[config.mk]
export PLATFORM = asap7
export DESIGN_NAME = clock_manager
export DESIGN_NICKNAME = d
export VERILOG_FILES = /design/src/rtl/clock_manager.sv
export SDC_FILE = /design/constraint.sdc
export NUM_CORES = 1
export LEC_CHECK = 0
export BUFFER_PORTS_ARGS = -buffer_cell BUFx3_ASAP7_75t_R
export CAP_MARGIN = 20
export CORE_MARGIN = 1.2
export CORE_UTILIZATION = 64
export CORNER = BC
export DETAILED_ROUTE_END_ITERATION = 7
export GPL_TIMING_DRIVEN = 1
export PLACE_DENSITY = 0.91
export SLEW_MARGIN = 40
export SYNTH_ARGS = -nofsm -noshare
export SYNTH_HDL_FRONTEND = slang
export SYNTH_SLANG_ARGS = --single-unit
[constraint.sdc]
# times in ps, capacitances in fF
create_clock -name clock_in -period 550 [get_ports clock_in]
set_input_delay 27.5 -clock clock_in [delete_from_list [all_inputs] [get_ports clock_in]]
set_output_delay 27.5 -clock clock_in [all_outputs]
set_load 3 [all_outputs]
[src/rtl/clock_manager.sv]
// clock_manager: PLL lock synchroniser/debouncer, reset sequencer and
// CHANNELS phase-accumulator (NCO) tick/clock generators.
// Optional feature macro CLOCK_MANAGER_PHASE_EN adds phase_in, a per-channel
// accumulator preload applied on the edge that enters RUN.
module clock_manager #(
    parameter int unsigned CHANNELS           = 2,
    parameter int unsigned ACC_WIDTH          = 16,
    parameter int unsigned LOCK_STABLE_CYCLES = 1024,
    parameter int unsigned LOSS_CNT_WIDTH     = 8
) (
    input  logic                          clock_in,
    input  logic                          reset,
    input  logic                          pll_locked,
`ifdef CLOCK_MANAGER_PHASE_EN
    input  logic [CHANNELS*ACC_WIDTH-1:0] phase_in,
`endif
    input  logic [CHANNELS*ACC_WIDTH-1:0] inc,
    output logic                          locked,
    output logic                          reset_out,
    output logic [CHANNELS-1:0]           tick,
    output logic [CHANNELS-1:0]           clk_out,
    output logic [LOSS_CNT_WIDTH-1:0]     loss_count
);

    localparam int unsigned CntWidth =
        (LOCK_STABLE_CYCLES > 1) ? $clog2(LOCK_STABLE_CYCLES) : 1;
    localparam logic [CntWidth-1:0] CntLast = CntWidth'(LOCK_STABLE_CYCLES - 1);

    typedef enum logic [1:0] {
        StWaitLock,
        StStabilize,
        StRun,
        StLost
    } state_e;

    state_e                      state_q, state_d;
    logic [CntWidth-1:0]         cnt_q, cnt_d;
    logic                        sync1_q, sync2_q;
    logic [LOSS_CNT_WIDTH-1:0]   loss_q, loss_d;

    logic [CHANNELS-1:0][ACC_WIDTH-1:0] acc_q, acc_d;
    logic [CHANNELS-1:0]                tick_q, tick_d;
    logic [CHANNELS-1:0]                clk_q, clk_d;

    logic run_now, run_next;

    // Synchroniser, lock state machine and lock-loss counter registers
    always_ff @(posedge clock_in) begin
        if (reset) begin
            sync1_q <= 1'b0;
            sync2_q <= 1'b0;
            state_q <= StWaitLock;
            cnt_q   <= '0;
            loss_q  <= '0;
        end else begin
            sync1_q <= pll_locked;
            sync2_q <= sync1_q;
            state_q <= state_d;
            cnt_q   <= cnt_d;
            loss_q  <= loss_d;
        end
    end

    // Lock debounce sequencing and saturating loss count
    always_comb begin
        state_d = state_q;
        cnt_d   = cnt_q;
        loss_d  = loss_q;
        unique case (state_q)
            StWaitLock: begin
                cnt_d = '0;
                if (sync2_q) state_d = StStabilize;
            end
            StStabilize: begin
                if (!sync2_q) begin
                    // Any dip restarts the stability window
                    state_d = StWaitLock;
                    cnt_d   = '0;
                end else if (cnt_q == CntLast) begin
                    state_d = StRun;
                    cnt_d   = '0;
                end else begin
                    cnt_d = cnt_q + 1'b1;
                end
            end
            StRun: begin
                if (!sync2_q) state_d = StLost;
            end
            StLost: begin
                state_d = StWaitLock;
                if (loss_q != {LOSS_CNT_WIDTH{1'b1}}) loss_d = loss_q + 1'b1;
            end
            default: state_d = StWaitLock;
        endcase
    end

    assign run_now  = (state_q == StRun);
    // Gating on the next state keeps tick/clk_out at 0 from the edge that leaves RUN
    assign run_next = (state_d == StRun);

    for (genvar k = 0; k < CHANNELS; k++) begin : g_nco
        logic [ACC_WIDTH:0]   sum;
        logic [ACC_WIDTH-1:0] start;

        assign sum = {1'b0, acc_q[k]} + {1'b0, inc[k*ACC_WIDTH +: ACC_WIDTH]};
`ifdef CLOCK_MANAGER_PHASE_EN
        assign start = phase_in[k*ACC_WIDTH +: ACC_WIDTH];
`else
        assign start = '0;
`endif
        assign acc_d[k]  = !run_next ? '0 : (!run_now ? start : sum[ACC_WIDTH-1:0]);
        assign tick_d[k] = run_next & run_now & sum[ACC_WIDTH];
        assign clk_d[k]  = run_next & run_now & sum[ACC_WIDTH-1];
    end

    // NCO accumulator and output registers
    always_ff @(posedge clock_in) begin
        if (reset) begin
            acc_q  <= '0;
            tick_q <= '0;
            clk_q  <= '0;
        end else begin
            acc_q  <= acc_d;
            tick_q <= tick_d;
            clk_q  <= clk_d;
        end
    end

    assign locked     = (state_q == StRun);
    assign reset_out  = (state_q != StRun);
    assign tick       = tick_q;
    assign clk_out    = clk_q;
    assign loss_count = loss_q;

endmodule

# Yosys cells after proc, flatten, opt, wreduce, memory -nomap -nowiden
# Index checks and enable logic that the tools add are counted.
# word_totals
register_bits,58
latch_bits,0
ram_bits,0
mem_bits_ro,0
inputBits,35
out_inout_bits,14
wordCells,39
mem_count,0
# classes
add_sub_neg,4
n_mul,0
n_div,0
order_cmp,0
eq_ne,7
shift,0
n_mux,8
bitwise_logic,7
n_reduce_logical,4
# ops
op,n
adder 16 x 16 -> 17 bit,2
2-to-1 mux 10 bit,2
case mux 10 bit (2 select lines),1
adder 10 x 1 -> 10 bit (second input constant),1
equality test 10 bit (second input constant),1
adder 8 x 1 -> 8 bit (second input constant),1
2-to-1 mux 2 bit,4
inequality test 8 bit (second input constant),1
case mux 2 bit (4 select lines),1
equality test 2 bit (second input constant),3
AND 1 bit,5
OR reduction 3 bit,1
equality test 2 x 1 -> 1 bit (second input constant),1
zero test 2 bit,1
inequality test 2 bit (second input constant),1
inverter 1 bit,2
AND reduction 2 bit,1
nonzero test 2 bit,1

# Logic depth before layout (Yosys ltp)
# Gate-level depths: netlist (run 1).
# depth
word_depth,7
mapped_depth,10

# Least setup slack after synthesis (run 1)
# Ideal clock, no wire load.
# synth_path
path_type,register to register
start,register acc_q[16] (netlist name)
end,register acc_q[26] (netlist name)
setup_time_ps,15.0
t_arrival_ps,212.1
setup_slack_ps,322.9
stages_incl_launch_ff,10
cell_sequence,DFFHQNx1 NOR2x1 FAx1 INVx1 MAJx2 MAJx2 AO21x1 AO21x1 XOR2x2 AND2x2
# synth_via
elab_chain_cells,1
# synth_rtl
element,line,rtl
from (decl),41,"logic [CHANNELS-1:0][ACC_WIDTH-1:0] acc_q, acc_d;"
from (signal assigned),119,acc_q <= '0;
from (signal assigned),123,acc_q <= acc_d;
adder 16 x 16 -> 17 bit,105,"assign sum = {1'b0, acc_q[k]} + {1'b0, inc[k*ACC_WIDTH +: ACC_WIDTH]};"
# Every way passes these cells.
# A chain may end at the register's enable or synchronous reset.

# Worst setup path after layout (run 1)
# layout_path
start,register state_q[1]
end,register acc_q[30] (netlist name)
# layout_via
elab_chain_cells,6
elab_cells_between_ends,13
cone_classes,4 x eq/ne; 5 x mux; 2 x bitwise; 2 x reduce/logical
# layout_rtl
element,line,rtl
from (decl),36,"state_e state_q, state_d;"
from (signal assigned),52,state_q <= StWaitLock;
from (signal assigned),58,state_q <= state_d;
2-to-1 mux 2 bit,79,end else if (cnt_q == CntLast) begin
2-to-1 mux 2 bit,75,if (!sync2_q) begin
case mux 2 bit (4 select lines),69,unique case (state_q)
equality test 2 bit,99,assign run_next = (state_d == StRun);
inverter 1 bit (no line),--,
OR reduction 3 bit (no line) (*),--,
# Every way passes the cells marked *; elsewhere a longest branch is shown, timed or not.

==> reports/metrics.csv, run 1 <==
metric;value;unit
largest net degree at the start of global routing;35;
first-pass GRT wire length;1603;microns
Worst Path Required;587;ps
final cycle utilization of the critical path;0.4615;
Cells after Synth;462;
commonest cells after routing, fill and taps aside;AND2x2 (70), INVx1 (61), DFFHQNx1 (58);
Final Hold Slack;2.071;ps
Final min period;253.8;ps
relative slew slack;0.6874;
placement-stage cell area;63.69;sq um
Worst EP arrival;291;ps
leading area contributor after synthesis;DFFHQNx1;
#FFs+latches synth;58;
initial core utilization;0.6708;
GP Congestion;0.5659;
non-filler cells, final;588;
status;finished clean;
total wire length;961;microns
vias in the first global route;3888;
worst-skew pair later-pin latency;47;ps
Remaining DRCs;0;
CTS root buf;BUFx2;
area grow syn2layout;13.88;%
crit path capture type;flop;
syn_area_per_cell;0.1260;sq um
routed len/inst;1.634;microns
routed via count;3954;
total iterations of the first detailed-routing run;2;
leakage;48.04;nW
H-tree depth;3;
Post-CTS Setup Bufs;0;
Global Route Usage Sum;0.08537;
RSZ-0062 raised after global routing;false;
Die Width;11.94;microns
IO Pins;49;
critical path peak fanout;34;
Seq pwr share;0.427;
Yosys top cell area share;0.2907;
part of the power in combinational logic;0.108;
drt via density;6.724;
Sink Count;58;
clock power share;0.465;
Yosys warnings;1;
Power Density;5609;nW/um^2
Detail Placement HPWL;749.7;microns
Post-Syn Area;58.19;sq um
Internal Power;0.2807;mW
total chip power;0.3717;mW
die extent in y;11.94;microns
Iter 0 DRT Violations;114;
Peak VDD IR;0.002319;V
share of cells above drive strength 1;0.4942;
crit start category;flop;
Async SR Flop Fraction;0;
# fillers;423;
# resized after CTS;0;
clk slew on worst S/H paths;27;ps
Final nets;552;
maximum clock insertion buffer count;2;
sequential share of the synthesized area;0.2907;
post-cts hold buffer count;2;
# rows;34;
final non-filler cell area;66.27;sq um
setup total negative slack;0;ps
Sw Pwr;0.09093;mW
Worst Tran Pin Value;100.0;ps
placed insts;569;
most common cell after layout, fill and taps aside;AND2x2;
Worst Skew;4.457;ps
IO Port Bufs;48;
Fmax;3.940;GHz
grt ovf;0;
Routed M2 length;355;microns
Syn Nets;499;
Hold WC Path Type;primary input to flop;
WL M4;86;microns
Setup CP Type;flop to flop;
max_cap viols;0;
fin. max-slew vios;0;
Detail Route Antenna Nets;0;
most used flip-flop cell after synthesis;DFFHQNx1;
CTS tree;done;
Final setup viols;0;
Sw Share;0.2447;
TritonCTS buffer count;9;
die area;142.4;sq um
library cells used by synthesis;39;
CORE AREA;86.75;sq um
final antenna diode count;0;
Final Hold Fails;0;
top post-synthesis cells by area;DFFHQNx1 (29%), AND2x2 (11%), XNOR2x2 (10%), XOR2x2 (5.0%), INVx1 (4.6%);
M3 wire len;485;microns
## path summary, 6_finish.rpt
check / from / endpoint / slack [ps] / cells after the start
hold reg to reg: sync1_q / sync2_q / 32 / 1
setup reg to reg: state_q[1] / acc_q[30] / 296 / 6
hold / removal: pll_locked / sync1_q / 2 / 3
setup / recovery: state_q[1] / acc_q[30] / 296 / 6
## power by group through the flow
| stage | clock [mW] | sequential, mW | combinational, mW |
|---|---|---|---|
| 2_1_floorplan | 0 | 0.165 | 0.0270 |
| 3_3_place_gp | 0 | 0.165 | 0.0390 |
| 3_5_place_dp | 0 | 0.165 | 0.0395 |
| 4_1_cts | 0.173 | 0.159 | 0.0400 |
| 5_1_grt | 0.178 | 0.159 | 0.0417 |
| 6_report | 0.173 | 0.159 | 0.0401 |
## sequential cells by signal, indices dropped and copies added (netlist names)
signal      cells
acc_q          32
clk_out         2
cnt_q          10
loss_count      8
state_q         2
sync1_q         1
sync2_q         1
tick            2
## layer usage
layer / vias up / track usage / share of wire
M1: 1637 / - / -
M2: 2095 / 0.1796 / 0.37
M3: 194 / 0.1843 / 0.50
M4: 28 / 0.02633 / 0.089
M5: 0 / 0.02157 / 0.034
M6: 0 / 0 / 0
M7: - / 0 / 0
## worst max-delay path, stage by stage (launching register included)
cell and delay [ps]:
DFFHQNx1 57, INVx1 40, AND4x2 69, AND2x2 26, AO32x1 18, AO21x1 12, OR3x1 12
## cell usage after synthesis (all sizes together), types with 2 or more instances
cell type,number
FA,2
OA222,2
AO21,19
INV,61
OR2,21
DFFHQN,58
AOI211,4
XNOR2,40
OA31,2
NOR2,12
NAND2,21
OA211,10
XOR2,18
AO32,7
AND2,71
MAJ,14
AO22,9
NAND3,4
AND4,5
NOR3,2
BUF,9
OA21,9
OR3,11
OR4,9
AOI21,9
OAI21,9
AND3,17
AO221,2
## through the flow
| stage | utilization | setup WS [ps] |
|---|---|---|
| 4_1_cts | 0.7630 | 300.5 |
| 2_1_floorplan | - | 322.9 |
| 3_3_place_gp | 0.7341 | 306.7 |
| 3_5_place_dp | 0.7341 | 301.6 |
| 6_report | 0.7639 | 296.2 |
| 5_1_grt | 0.7639 | 288.4 |
## layout make-up
cell class                 count  area, sq um  area share
multi-input combinational    334        37.92      0.5723
clock inverter                 4       0.3937    0.005941
timing repair buffer          51        4.418     0.06667
inverter                      61        2.668     0.04026
tap                           68        1.983     0.02992
clock buffer                  12        1.968     0.02970
sequential                    58        16.91      0.2552
## cells by family after synthesis
family | after synthesis | share of synthesized area
simple gates | 175 | 0.2766
buf+inv | 70 | 0.05763
fa+ha+maj | 16 | 0.03859
flops | 58 | 0.2907
compound gates | 85 | 0.1761
xor+xnor | 58 | 0.1604
Note: power is estimated with default switching activity, not from simulation.
==> run 2: changes to the inputs <==
--- a/config.mk
+++ b/config.mk
@@ -8,11 +8,11 @@
 export BUFFER_PORTS_ARGS = -buffer_cell BUFx3_ASAP7_75t_R
 export CAP_MARGIN = 20
 export CORE_MARGIN = 1.2
-export CORE_UTILIZATION = 64
+export CORE_UTILIZATION = 54
 export CORNER = BC
 export DETAILED_ROUTE_END_ITERATION = 7
 export GPL_TIMING_DRIVEN = 1
-export PLACE_DENSITY = 0.91
+export PLACE_DENSITY = 0.83
 export SLEW_MARGIN = 40
 export SYNTH_ARGS = -nofsm -noshare
 export SYNTH_HDL_FRONTEND = slang
==> constraint.sdc (replaced) <==
# times in ps, capacitances in fF
create_clock -name clock_in -period 220 [get_ports clock_in]
set_input_delay 11 -clock clock_in [delete_from_list [all_inputs] [get_ports clock_in]]
set_output_delay 11 -clock clock_in [all_outputs]
set_load 3 [all_outputs]
==> reports/metrics.csv, run 2 (synthesized netlist as in run 1, its figures left out) <==
metric;value;unit;change
routed via count;4049;;+2.4%
largest net degree at the start of global routing;17;;-51%
GP Congestion;0.5577;;-1.4%
# rows;37;;+8.8%
RSZ-0062 raised after global routing;true;;
CTS root buf;BUFx2;;
Worst Path Required;258;ps;-330 ps
final cycle utilization of the critical path;0.9920;;+0.5305
vias in the first global route;3921;;+0.85%
commonest cells after routing, fill and taps aside;BUFx3 (71), AND2x2 (70), INVx1 (60);;
Final min period;218.2;ps;-35.58 ps
first-pass GRT wire length;1622;microns;+1.2%
final antenna diode count;0;;unchanged
share of cells above drive strength 1;0.5324;;+0.03814
grt ovf;0;;unchanged
Iter 0 DRT Violations;117;;+2.6%
# fillers;541;;+28%
Sink Count;58;;unchanged
Most flops, register;acc_q;;
max_cap viols;0;;unchanged
dpl ws;-2.419;ps;-304.0 ps
initial core utilization;0.5647;;-0.1060
critical path peak fanout;3;;-91%
Worst Skew;3.604;ps;-0.8526 ps
fin. max-slew vios;0;;unchanged
total wire length;983;microns;+2.3%
crit path capture type;flop;;
CTS tree;done;;
leakage;50.61;nW;+5.4%
worst-skew pair later-pin latency;45;ps;-2 ps
total iterations of the first detailed-routing run;4;;+2
die extent in y;12.78;microns;+7.1%
maximum clock insertion buffer count;2;;unchanged
most common cell after layout, fill and taps aside;BUFx3;;
Worst Tran Pin Value;50.27;ps;-49.77 ps
routed len/inst;1.560;microns;-4.5%
Fmax;4.582;GHz;+16%
Global Route Usage Sum;0.07441;;-0.01097
crit start category;flop;;
final worst slack;1.770;ps;-294.4 ps
setup total negative slack;0;ps;unchanged
status;finished clean;;
final non-filler cell area;68.50;sq um;+3.4%
Detail Route Antenna Nets;0;;unchanged
drt via density;6.427;;-4.4%
TritonCTS buffer count;9;;unchanged
Setup CP Type;flop to flop;;
Final nets;588;;+6.5%
Die Width;12.78;microns;+7.1%
IO Pins;49;;unchanged
Peak VDD IR;0.003588;V;+55%
die area;163.3;sq um;+15%
IO Port Bufs;48;;unchanged
placement-stage cell area;65.71;sq um;+3.2%
Largest register FFs;32;;unchanged
area grow syn2layout;17.71;%;
CORE AREA;103.0;sq um;+19%
Remaining DRCs;0;;unchanged
Worst EP arrival;256;ps;-35 ps
H-tree depth;3;;unchanged
Detail Placement HPWL;776;microns;+3.5%
Final setup viols;0;;unchanged
Hold WC Path Type;primary input to flop;;
Final Hold Fails;0;;unchanged
clk slew on worst S/H paths;22;ps;-5 ps
Power Density;11310;nW/um^2;+100%
relative slew slack;0.8429;;+0.1555
[run 2: changes by cell type in the layout (fill, tap and decap cells not counted)]
cell,previous run,this run
AO21x1,18,16
AO21x2,1,3
BUFx12,0,1
BUFx2,12,28
BUFx24,3,0
BUFx3,48,71
BUFx4f,0,2
INVx1,61,60
INVx2,0,1
INVx5,2,0
INVx6,1,0
[run 2: repair_timing]
| item | in CTS | in global routing |
|---|---|---|
| hold endpoints to repair | 18 | 2 |
| resized for setup | 0 | 2 |
| endpoints found under the setup margin | 0 | 4 |
| hold buffers | 15 | 1 |
| setup buffers | 0 | 2 |
[run 2: final cells by class]
class                   instances  area (sq um)  share of cell area
clock buffers                  15         1.341             0.01958
inverters                      61         2.683             0.03917
clock inverters                 1       0.07290            0.001064
well taps                      74         2.158             0.03150
multi-input cells             334         37.95              0.5541
flip-flops and latches         58         16.91              0.2469
repair buffers                 87         7.377              0.1077
[run 2: report_power, final]
group / switching, mW / leakage [nW] / internal [mW] / total [mW]
registers: 0.00109 / 9.56 / 0.395 / 0.396
clock network: 0.146 / 0.973 / 0.126 / 0.272
logic: 0.0456 / 40.1 / 0.0607 / 0.106
total: 0.193 / 50.6 / 0.581 / 0.775
[run 2: worst max-delay path: stages (launching register included)]
cell      delay [ps]
DFFHQNx1          44
NOR2x1            14
FAx1              22
INVx1             11
MAJx2             21
MAJx2             21
AO21x1            19
AO21x2            22
XOR2x2            24
AND2x2            14
[run 2: per-layer routing]
layer	GRT usage	wire length, microns	vias to the layer above
M1	-	-	1708
M3	0.1488	483	117
M7	0	0	-
M5	0.02962	34	0
M6	0	0	0
M2	0.1644	415	2189
M4	0.02007	50	35
[run 2: path summary, 6_finish.rpt]
kind | start | to | slack, ps | cells past startpoint
hold reg to reg | sync1_q | sync2_q | 34 | 1
setup / recovery | acc_q[16] | acc_q[26] | 2 | 9
setup reg to reg | acc_q[16] | acc_q[26] | 2 | 9
hold / removal | inc[1] | acc_q[1] | 3 | 4
[run 2: per-stage QoR]
| step | hold slack, ps | power, mW | utilization | cells |
|---|---|---|---|---|
| floorplan | 13.15 | 0.4794 | - | 462 |
| global placement | 23.68 | 0.5114 | 0.6378 | 596 |
| detailed placement | 24.30 | 0.5122 | 0.6378 | 596 |
| CTS | 0.2771 | 0.7763 | 0.6621 | 627 |
| global route | 1.245 | 0.7931 | 0.6648 | 630 |
| finish | 3.026 | 0.7745 | 0.6648 | 630 |
